$ cat config.mk
export PLATFORM = ihp-sg13g2
export DESIGN_NAME = truth_table_sweeper
export DESIGN_NICKNAME = d
export VERILOG_FILES = /design/src/rtl/truth_table_sweeper.sv
export SDC_FILE = /design/constraint.sdc
export NUM_CORES = 1
export LEC_CHECK = 0
export ABC_AREA = 1
export BUFFER_PORTS_ARGS = -buffer_cell sg13g2_buf_2
export CAP_MARGIN = 20
export CORE_MARGIN = 20
export CORE_UTILIZATION = 60
export DETAILED_ROUTE_END_ITERATION = 10
export GPL_ROUTABILITY_DRIVEN = 0
export HOLD_SLACK_MARGIN = 0.08
export PLACE_DENSITY = 0.85
export SYNTH_ARGS = -nofsm -noshare
export SYNTH_HDL_FRONTEND = slang
export SYNTH_SLANG_ARGS = --single-unit
$ cat constraint.sdc
create_clock -name clk -period 1.5 [get_ports clk]
set_clock_uncertainty 0.1 [all_clocks]
set_input_delay 0.15 -clock clk [delete_from_list [all_inputs] [get_ports clk]]
set_output_delay 0.15 -clock clk [all_outputs]
set_load 0.02 [all_outputs]
$ cat src/rtl/truth_table_sweeper.sv
// Truth-table sweeper: drives all eight x/z/y combinations into a 3-input
// function, captures f for each one into an 8-bit table and compares the
// finished table against an expected value.
module truth_table_sweeper #(
  parameter int unsigned SETTLE_CYCLES = 2,
  parameter logic [7:0]  EXPECTED      = 8'hE8
) (
  input  logic       clk,
  input  logic       rst_n,
  input  logic       start,
  input  logic       f,
  output logic       x,
  output logic       z,
  output logic       y,
  output logic       busy,
  output logic       done,
  output logic [7:0] table_out,
  output logic       match,
  output logic [3:0] mismatch_count
);

  typedef enum logic [1:0] {StIdle, StDrive, StSample, StDone} state_e;

  // Last settle-counter value before moving to SAMPLE.
  localparam logic [3:0] SettleLast = 4'(SETTLE_CYCLES - 1);

  state_e     state_q;
  logic [2:0] idx_q;
  logic [3:0] settle_q;
  logic       x_q, z_q, y_q;
  logic       busy_q, done_q, match_q;
  logic [7:0] table_q;
  logic [3:0] mcount_q;

  logic [7:0] table_d;
  logic       miss;

  // Table with the current sample folded in, used for the final match.
  always_comb begin
    table_d        = table_q;
    table_d[idx_q] = f;
    miss           = f ^ EXPECTED[idx_q];
  end

  // Sweep FSM; every output is a register updated here.
  always_ff @(posedge clk or negedge rst_n) begin
    if (!rst_n) begin
      state_q  <= StIdle;
      idx_q    <= 3'd0;
      settle_q <= 4'd0;
      x_q      <= 1'b0;
      z_q      <= 1'b0;
      y_q      <= 1'b0;
      busy_q   <= 1'b0;
      done_q   <= 1'b0;
      match_q  <= 1'b0;
      table_q  <= 8'd0;
      mcount_q <= 4'd0;
    end else begin
      done_q <= 1'b0;
      unique case (state_q)
        StIdle: begin
          {x_q, z_q, y_q} <= 3'd0;
          if (start) begin
            state_q  <= StDrive;
            idx_q    <= 3'd0;
            settle_q <= 4'd0;
            busy_q   <= 1'b1;
            table_q  <= 8'd0;
            mcount_q <= 4'd0;
            match_q  <= 1'b0;
          end
        end
        StDrive: begin
          if (settle_q == SettleLast) begin
            state_q  <= StSample;
            settle_q <= 4'd0;
          end else begin
            settle_q <= settle_q + 4'd1;
          end
        end
        StSample: begin
          table_q <= table_d;
          if (miss) mcount_q <= mcount_q + 4'd1;
          if (idx_q == 3'd7) begin
            state_q         <= StDone;
            match_q         <= (table_d == EXPECTED);
            done_q          <= 1'b1;
            {x_q, z_q, y_q} <= 3'd0;
          end else begin
            state_q         <= StDrive;
            idx_q           <= idx_q + 3'd1;
            {x_q, z_q, y_q} <= idx_q + 3'd1;
          end
        end
        StDone: begin
          state_q <= StIdle;
          busy_q  <= 1'b0;
          idx_q   <= 3'd0;
        end
        default: state_q <= StIdle;
      endcase
    end
  end

  assign x              = x_q;
  assign z              = z_q;
  assign y              = y_q;
  assign busy           = busy_q;
  assign done           = done_q;
  assign table_out      = table_q;
  assign match          = match_q;
  assign mismatch_count = mcount_q;

endmodule

# --- After elaboration in Yosys (flattened, before gate mapping) ---
# Memories as Yosys holds them, arrays and structs flattened.
# Index checks and enable logic that the tools add are counted.
word_totals:
  rom_bits: 8
  n_memories: 1
  output_inout_bits: 18
  reg_bits: 27
classes:
  addsub: 3
  reduce_logical: 13
  n_eq_ne: 11
  bitwise_logic: 1
  order_cmp: 2
  n_mux: 31
mem_list:
  columns: ["memory", "depth", "width", "read_ports", "rd_clocked_by_memory_dff", "wr", "line", "source"]
  rows:
  - ["(name not given)", 8, 1, 1, 0, 0, "42", "miss = f ^ EXPECTED[idx_q];"]
ops:
  columns: ["op", "n"]
  rows:
  - ["one-hot mux 4 bit (2 select lines)", 2]
  - ["one-hot mux 8 bit (2 select lines)", 1]
  - ["two-way mux 4 bit", 3]
  - ["two-way mux 1 bit", 10]
  - ["inequality test 2 bit, second input constant", 5]
  - ["one-hot mux 1 bit (2 select lines)", 5]
  - ["one-hot mux 3 bit (3 select lines)", 1]
  - ["AND reduction 3 bit", 3]
  - ["adder 4 x 1 -> 4 bit, second input constant", 2]
  - ["bitwise mux 8 bit", 1]
  - ["== test 8 bit, second input constant", 1]
  - ["two-way mux 8 bit", 1]
  - ["one-hot mux 2 bit (4 select lines)", 1]
  - ["AND reduction 2 bit", 4]
  - ["two-way mux 2 bit", 3]
  - ["two-way mux 3 bit", 2]
  - ["nonzero test 2 bit", 3]
  - ["== test 2 bit, second input constant", 2]
  - ["== test 4 x 1 -> 1 bit, second input constant", 1]
  - ["less-than comparator 3 x 4 -> 1 bit, second input constant", 1]
  - ["adder 3 x 1 -> 3 bit, second input constant", 1]
  - ["demux 1 bit (select 3 bit)", 1]
  - ["== test 3 bit, second input constant", 1]
  - ["greater-or-equal comparator 3 x 1 -> 1 bit, second input constant", 1]
  - ["5 further kinds", 5]

# --- Longest topological paths before layout ---
# Gate-level depths: netlist of run 1.
logic_depth:
  depth_word: 8
  mapped_depth: 9
  mapped_depth_nobuf: 9

# --- Least setup slack after synthesis of run 1 ---
# Ideal clock, no wire load.
synth_path:
  path_kind: "reg-to-reg"
  start: "register idx_q[1]"
  end: "register mcount_q[0] (netlist: mismatch_count[0])"
  slack_ps: 526
  path_stages_with_launch: 9
  synth_period_minus_slack_ps: 974
  n_path_buf: 0
  arrival_ps: 752
  cell_sequence: "dfrbpq_1 nand2_1 nand2_2 nand2_1 nand2_1 nand3_1 nand2_2 nor2b_1 nor2_1"
synth_between:
  elab_chain_cells: 5
synth_rtl:
  columns: ["item", "line", "source"]
  rows:
  - ["from (decl)", "28", "logic [2:0] idx_q;"]
  - ["from (signal assigned)", "92", "idx_q <= idx_q + 3'd1;"]
  - ["memory (8 x 1 bit)", null, null]
  - ["two-way mux 1 bit (implied by the code)", "42", null]
  - ["bitwise XOR 1 bit", "42", null]
  - ["inequality test 2 bit (no line)", null, null]
  - ["AND reduction 3 bit (no line)", null, null]
  - ["to (signal assigned)", "84", "if (miss) mcount_q <= mcount_q + 4'd1;"]
  - ["to (decl)", "33", "logic [3:0] mcount_q;"]
# No other way between the ends. The select of a mux whose other input is x is not followed.
# A chain may end at the register's enable or synchronous reset.

# --- Final worst setup path of run 1 ---
layout_path:
  start: "register idx_q[1]"
  end: "register mcount_q[1] (netlist: mismatch_count[1])"
# Same word-level chain as after synthesis.

==> run_results.csv, run 1 <==
group,metric,value,unit
placement,place_hpwl,3420,µm
die,io_pins,22,
layout,fin_area,2810,µm²
detailed_routing,drc,0,
setup_path,cp_max_fo,8,
setup_path,crit_cells,8,
detailed_routing,route.final.wire_length,4300,µm
setup_path,crit_path_end,"mismatch_count[1]$_DFFE_PN0P_",
power,seqPwrFrac,60.7,%
timing,fmax,0.848,GHz
setup_path,path_cells,"nand2_1 > nand2_2 > nand2_1 > nand2_1 > nand3_1 > nand2_2 > nand2_1 > nand2_1",
power,p_switching,0.658,mW
clocking,cts-root-buf,"buf_2",
die,die_w,105,µm
detailed_routing,viasPerCell,5.86,
layout,diodes,0,
yosys,netlist_instances,174,
detailed_routing,wl_per_cell,20.4,µm
layout,multi_input_area,1020,µm²
yosys,synth_flop_cell,"dfrbpq_1",
global_route,antenna_found_initial,0,
setup_path,crit_family,"simple AND/OR/NAND/NOR gates",
setup_path,cp_slowest_cell,"dfrbpq_1",
timing,fanout_violations,0,
detailed_routing,drtAntennaViolNets,0,
layout,final_nets,216,
setup_path,path_common_cell,"nand2_1",
yosys,synth_xor_area_share,0,%
layout,area_growth,12.6,%
detailed_routing,vias,1236,
die,initial_utilization,64.2,%
yosys,ys_seq_elements,27,
power,p_leak,77.1,nW
setup_path,r2r_cells,8,
setup_path,crit_arrival,1.17,ns
setup_path,timing.critical_path.buf_inv,0,
setup_path,r2r-start,"idx_q[1]$_DFFE_PN0P_",
timing,rsz0062_at_grt,"false",
setup_path,r2r-end,"mismatch_count[1]$_DFFE_PN0P_",
die,die-area,10900,µm²
power,p_total,2.15,mW
yosys,yosysSeqAreaShare,53.0,%
yosys,synth.distinct_cells,17,
timing,period_needed,1.18,ns
detailed_routing,drtIter0Drc,63,
worst_hold_path,hold_path_class,"input pin to flop",
setup_path,crit_type,"flop to flop",
timing,holdWs,0.155,ns
power,vdd_drop_max,0.00619,V
clocking,clk_pin_slew,0.08,ns
die,num_rows,16,
timing,fin_ws,0.321,ns
die,tap_cells,0,
global_route,track_usage,5.99,%
global_route,grt-ovfl-total,0,
yosys,synth_area,2500,µm²
layout,fillers,198,
clocking,insertion_delay,0.20,ns
power,combPwrFrac,29.3,%
yosys,synth_compound_area_share,9.52,%
clocking,cts_inserted_buffers,5,
placement,dp_slack,0.382,ns
clocking,htreeDepth,2,
global_route,grt_pass1_vias,1239,
yosys,yosys_warnings,1,
placement,numPortBuffers,21,
power,p_sw_share,30.6,%
yosys,synth.area.mux_share,0,%
clocking,cts_setup_buffers,0,
timing,min_period_over_period,78.6,%
placement,place_area,2750,µm²
layout,area.sequential,1320,µm²
yosys,avgSynthCellArea,14.3,µm²
global_route,grt_max_degree,9,
timing,setup_viol,0,
power,pwr_density_cell,764,nW/µm²
timing,relSlewSlack,90.0,%
setup_path,cp.required,1.49,ns
clocking,cts_buffer_depth,2,
yosys,syn-num-nets,178,
layout,final_util,72.3,%
layout,post_route_cells_drive_above_1_share,17.5,%
global_route,grt_pass1_wl,7230,µm
setup_path,reg2reg_slack,0.32,ns
yosys,synth_comb_area_leader,"simple AND/OR/NAND/NOR gates",
die,coreArea,3890,µm²
power,internal_power,1.49,mW
detailed_routing,drt_first_pass_iters,4,
setup_path,cp-end-kind,"flop",
die,die_h,105,µm
timing,drv_slew,0,
clocking,cts_tree,"built",
setup_path,max_stage_delay,0.28,ns
clocking,post_cts_resized,0,
clocking,clock-sinks,27,
power,power.share.clock,9.9,%
clocking,cts_hold_buf,1,
timing,fin_setup_tns,0,ns
layout,final_cells,211,
run,cap_violations,0,
timing,worstMarginPinSlew,0.250,ns
timing,hold_violations,0,
yosys,synthSimpleGateAreaFrac,31.3,%
setup_path,critical_path.startpoint,"idx_q[1]$_DFFE_PN0P_",
setup_path,startpoint_type,"flop",
placement,dp.cells,204,
status,status,"complete, no violations",
-- synth_stat cells, types with 2 or more instances --
master	count	area, µm²
nand2_2	3	32.7
nor3_1	4	36.3
inv_2	5	36.3
nor2_2	2	21.8
nand2b_1	6	54.4
nand2_1	39	283
nor2_1	21	152
nand3_1	19	172
nor2b_1	2	18.1
o21ai_1	16	145
a21oi_1	9	81.6
inv_1	17	92.5
dfrbpq_1	27	1320
-- layout by cell type (no fill, tap or decap) --
cell,instances
a21oi_1,9
a22oi_1,1
buf_1,10
buf_2,26
dfrbpq_1,27
dlygate4sd3_1,1
inv_1,18
inv_2,5
inv_4,1
nand2_1,39
nand2_2,3
nand2b_1,6
nand3_1,19
nand4_1,1
nor2_1,21
nor2_2,2
nor2b_1,2
nor3_1,4
o21ai_1,16
-- worst min-delay path, stage by stage --
cell and delay [ns]:
buf_2 0.06, inv_1 0.03, nand2_1 0.08, nand2_2 0.05, nand2_1 0.06
-- power by group through the flow --
stage | clock network (mW) | registers, mW | logic [mW]
after floorplan | 0 | 1.35 | 0.396
after global placement | 0 | 1.32 | 0.606
after detailed placement | 0 | 1.33 | 0.621
after CTS | 0.219 | 1.31 | 0.632
after global routing | 0.245 | 1.32 | 0.719
final | 0.213 | 1.31 | 0.631
-- area by class of cell --
cell class | instances | share of cell area, %
clock buffers | 5 | 1.61
multi-input cells | 123 | 36.3
clock inverters | 1 | 0.194
repair buffers | 32 | 9.94
inverters | 23 | 4.97
flip-flops and latches | 27 | 47.0
-- state kept, by name, indices dropped and copies added, names as in the netlist --
| register | cells |
|---|---|
| table_out | 8 |
| mismatch_count | 4 |
| settle_q | 4 |
| idx_q | 3 |
| state_q | 2 |
| busy | 1 |
| done | 1 |
| match | 1 |
| x | 1 |
| y | 1 |
| z | 1 |
-- metal layers --
layer	vias to the layer above	wire, µm	GRT usage, %
Metal4	0	147	0
Metal5	-	0	0
Metal3	31	1890	9.14
Metal1	656	-	-
Metal2	549	2270	15.7
-- cell families (layout without fill, tap and decap cells) --
kind of cell / Yosys count / count (layout)
flops: 27 / 27
buf+inv: 24 / 61
compound gates: 26 / 26
simple gates: 97 / 97
-- worst min-delay path by stage --
stage                            startpoint  slack, ns                      end  cells past startpoint
floorplan                             rst_n       0.15         busy$_DFFE_PN0P_                      0
global placement    settle_q[3]$_DFFE_PN0P_       0.17  settle_q[3]$_DFFE_PN0P_                      1
detailed placement         busy$_DFFE_PN0P_       0.18         busy$_DFFE_PN0P_                      2
CTS                                   start       0.15   state_q[0]$_DFFE_PN0P_                      5
global route                          start       0.15   state_q[0]$_DFFE_PN0P_                      5
finish                                start       0.15   state_q[0]$_DFFE_PN0P_                      5
Power figures use the tool's default switching activity.
==> run 2: changes to the inputs <==
- ABC_AREA: 1 -> 0
- CORE_UTILIZATION: 60 -> 57
- PLACE_DENSITY: 0.85 -> 0.81
- clock period: 1.5 -> 1.2 ns (I/O delays scaled with it)
==> run_results.csv, run 2 <==
group,metric,value,unit
power,vdd_drop_max,0.00795,V
yosys,yosys_warnings,1,
yosys,ys_seq_elements,27,
placement,place_hpwl,4200,µm
detailed_routing,viasPerCell,6.56,
worst_hold_path,hold_start,"start",
global_route,grt_max_degree,9,
placement,numPortBuffers,21,
power,p_total,2.88,mW
global_route,grt-ovfl-total,0,
layout,largest_reg_flops,8,
clocking,cts_buffer_depth,2,
yosys,avgSynthCellArea,15.1,µm²
die,die_h,109,µm
setup_path,crit_type,"flop to flop",
die,initial_utilization,61.8,%
power,p_sw_share,31.1,%
setup_path,r2r_cells,6,
yosys,synth_area,2740,µm²
timing,fanout_violations,0,
yosys,synth_top_cell_by_area,"dfrbpq_1",
worst_hold_path,hold_path_class,"input pin to flop",
detailed_routing,drc,0,
global_route,grt_pass1_vias,1356,
detailed_routing,route.final.wire_length,5450,µm
clocking,insertion_delay,0.21,ns
run,cap_violations,0,
power,pwr_density_cell,899,nW/µm²
layout,multi_input_area,1300,µm²
yosys,synthSimpleGateAreaFrac,22.8,%
die,num_rows,17,
layout,final_common_cell,"buf_2",
layout,mostFrequentLayoutCells,"33 x buf_2, 28 x o21ai_1, 24 x dfrbpq_1",
detailed_routing,wl_metal4,289,µm
status,status,"complete, no violations",
global_route,track_usage,6.14,%
clocking,cts_tree,"built",
clocking,htreeDepth,2,
die,die_w,109,µm
clocking,cts_inserted_buffers,5,
detailed_routing,drtAntennaViolNets,0,
layout,fin_area,3210,µm²
layout,area_growth,16.9,%
layout,final_util,72.2,%
timing,relSlewSlack,89.0,%
clocking,cts-root-buf,"buf_2",
timing,fmax,0.875,GHz
yosys,netlist_instances,182,
die,tap_cells,0,
setup_path,cp-end-kind,"flop",
timing,fin_ws,0.0565,ns
setup_path,r2r-end,"mismatch_count[2]$_DFFE_PN0P_",
power,p_leak,95.5,nW
detailed_routing,vias,1509,
yosys,synth.most_common_cell,"o21ai_1",
timing,min_period_over_period,95.3,%
setup_path,cp.required,1.18,ns
timing,period_needed,1.14,ns
layout,diodes,0,
yosys,syn-num-nets,186,
yosys,synth.distinct_cells,29,
layout,fillers,201,
layout,area.sequential,1330,µm²
setup_path,crit_arrival,1.12,ns
detailed_routing,drtIter0Drc,141,
worst_hold_path,holdPathStages,3,
layout,post_route_cells_drive_above_1_share,20.4,%
global_route,grt_pass1_wl,8260,µm
global_route,antenna_found_initial,0,
detailed_routing,wl_metal3,2310,µm
timing,worstMarginPinSlew,0.276,ns
timing,hold_violations,0,
setup_path,r2r-start,"idx_q[1]$_DFFE_PN0P_",
placement,dp_slack,0.0217,ns
setup_path,reg2reg_slack,0.06,ns
yosys,synth_comb_area_leader,"simple AND/OR/NAND/NOR gates",
die,io_pins,22,
yosys,synth.area.mux_share,0.661,%
yosys,post_synth_most_frequent_cells,"28 x o21ai_1, 27 x dfrbpq_1, 16 x nand2_1",
clocking,clk_pin_slew,0.08,ns
placement,dp.cells,218,
power,internal_power,1.99,mW
timing,drv_slew,0,
detailed_routing,drt_first_pass_iters,4,
detailed_routing,wl_per_cell,23.7,µm
yosys,yosysSeqAreaShare,48.2,%
layout,final_nets,235,
setup_path,cp_max_fo,6,
power,power.share.clock,9.2,%
power,seqPwrFrac,56.5,%
clocking,clock-sinks,27,
die,coreArea,4440,µm²
timing,fin_setup_tns,0,ns
yosys,synth_top_area_share,48.2,%
timing,holdWs,0.119,ns
setup_path,startpoint_type,"flop",
timing,setup_viol,0,
yosys,synth_xor_area_share,1.59,%
worst_hold_path,hold_path_end,"state_q[0]$_DFFE_PN0P_",
placement,place_area,3040,µm²
detailed_routing,wl_metal2,2850,µm
power,combPwrFrac,34.3,%
die,die-area,12000,µm²
yosys,synth_compound_area_share,21.0,%
timing,rsz0062_at_grt,"true",
power,p_switching,0.895,mW
yosys,synth_area_leaders,"dfrbpq_1 48%, o21ai_1 9.3%, a21oi_1 5.0%",
yosys,synth_flop_cell,"dfrbpq_1",
layout,final_cells,230,
-- run 2: cell types whose count changed in the layout (fill, tap and decap cells not counted), sizes merged, moves of 7 or more --
cell	previous run	this run
nor2b	2	10
buf	36	55
nand2	42	16
a21o	0	7
o21ai	16	28
nor2	23	11
nand3	19	6
inv	24	15
-- run 2: logic make-up (layout without fill, tap and decap cells) --
family                    Yosys count  count (layout)
muxes                               1               1
AOI/OAI and AO/OA                  58              58
buffers and inverters              23              71
xor gates and xnor gates            3               3
and+or+nand+nor                    70              70
DFF                                27              27
-- run 2: worst max-delay path by stage --
stage	from	to	slack [ns]	cells past startpoint
4_1_cts	idx_q[1]$_DFFE_PN0P_	match$_DFFE_PN0P_	0.0005	6
3_5_place_dp	idx_q[1]$_DFFE_PN0P_	match$_DFFE_PN0P_	0.02	6
5_1_grt	idx_q[1]$_DFFE_PN0P_	mismatch_count[2]$_DFFE_PN0P_	-0.03	6
3_3_place_gp	state_q[1]$_DFFE_PN0P_	table_out[5]$_DFFE_PN0P_	0.03	4
2_1_floorplan	idx_q[0]$_DFFE_PN0P_	mismatch_count[2]$_DFFE_PN0P_	0.09	5
6_report	idx_q[1]$_DFFE_PN0P_	mismatch_count[2]$_DFFE_PN0P_	0.06	6
-- run 2: layout make-up --
cell class                 count  share of cell area [%]
clock buffer                   5                    1.41
inverter                      14                    2.38
clock inverter                 1                   0.170
multi-input combinational    132                    40.5
timing repair buffer          51                    14.1
sequential                    27                    41.4
-- run 2: what timing repair did --
item / 4_1_cts / 5_1_grt
hold buffers: 1 / 0
setup buffers: 1 / 4
hold endpoints to repair: 4 / 0
pin swaps: 0 / 6
gates resized for setup: 0 / 13
setup endpoints to repair: 1 / 13
-- run 2: layer usage --
layer	up-vias	part of all wire (%)	track usage [%]
Metal1	750	-	-
Metal4	3	5.3	0.556
Metal2	687	52	16.2
Metal5	-	0.073	0
Metal3	69	42	8.81
-- run 2: critical path, stage by stage (launching register included) --
cell      delay (ns)
dfrbpq_2        0.22
buf_2           0.11
nor2_1          0.06
nor2b_2         0.08
xor2_1          0.14
nand4_1         0.14
a221oi_1        0.16
-- run 2: power by group through the flow --
stage                     registers [mW]  logic, mW  clock network [mW]
after floorplan                     1.67      0.591                   0
after global placement              1.64      0.890                   0
after detailed placement            1.65      0.921                   0
after CTS                           1.62      0.927               0.274
after global routing                1.65       1.09               0.301
final                               1.63      0.989               0.264
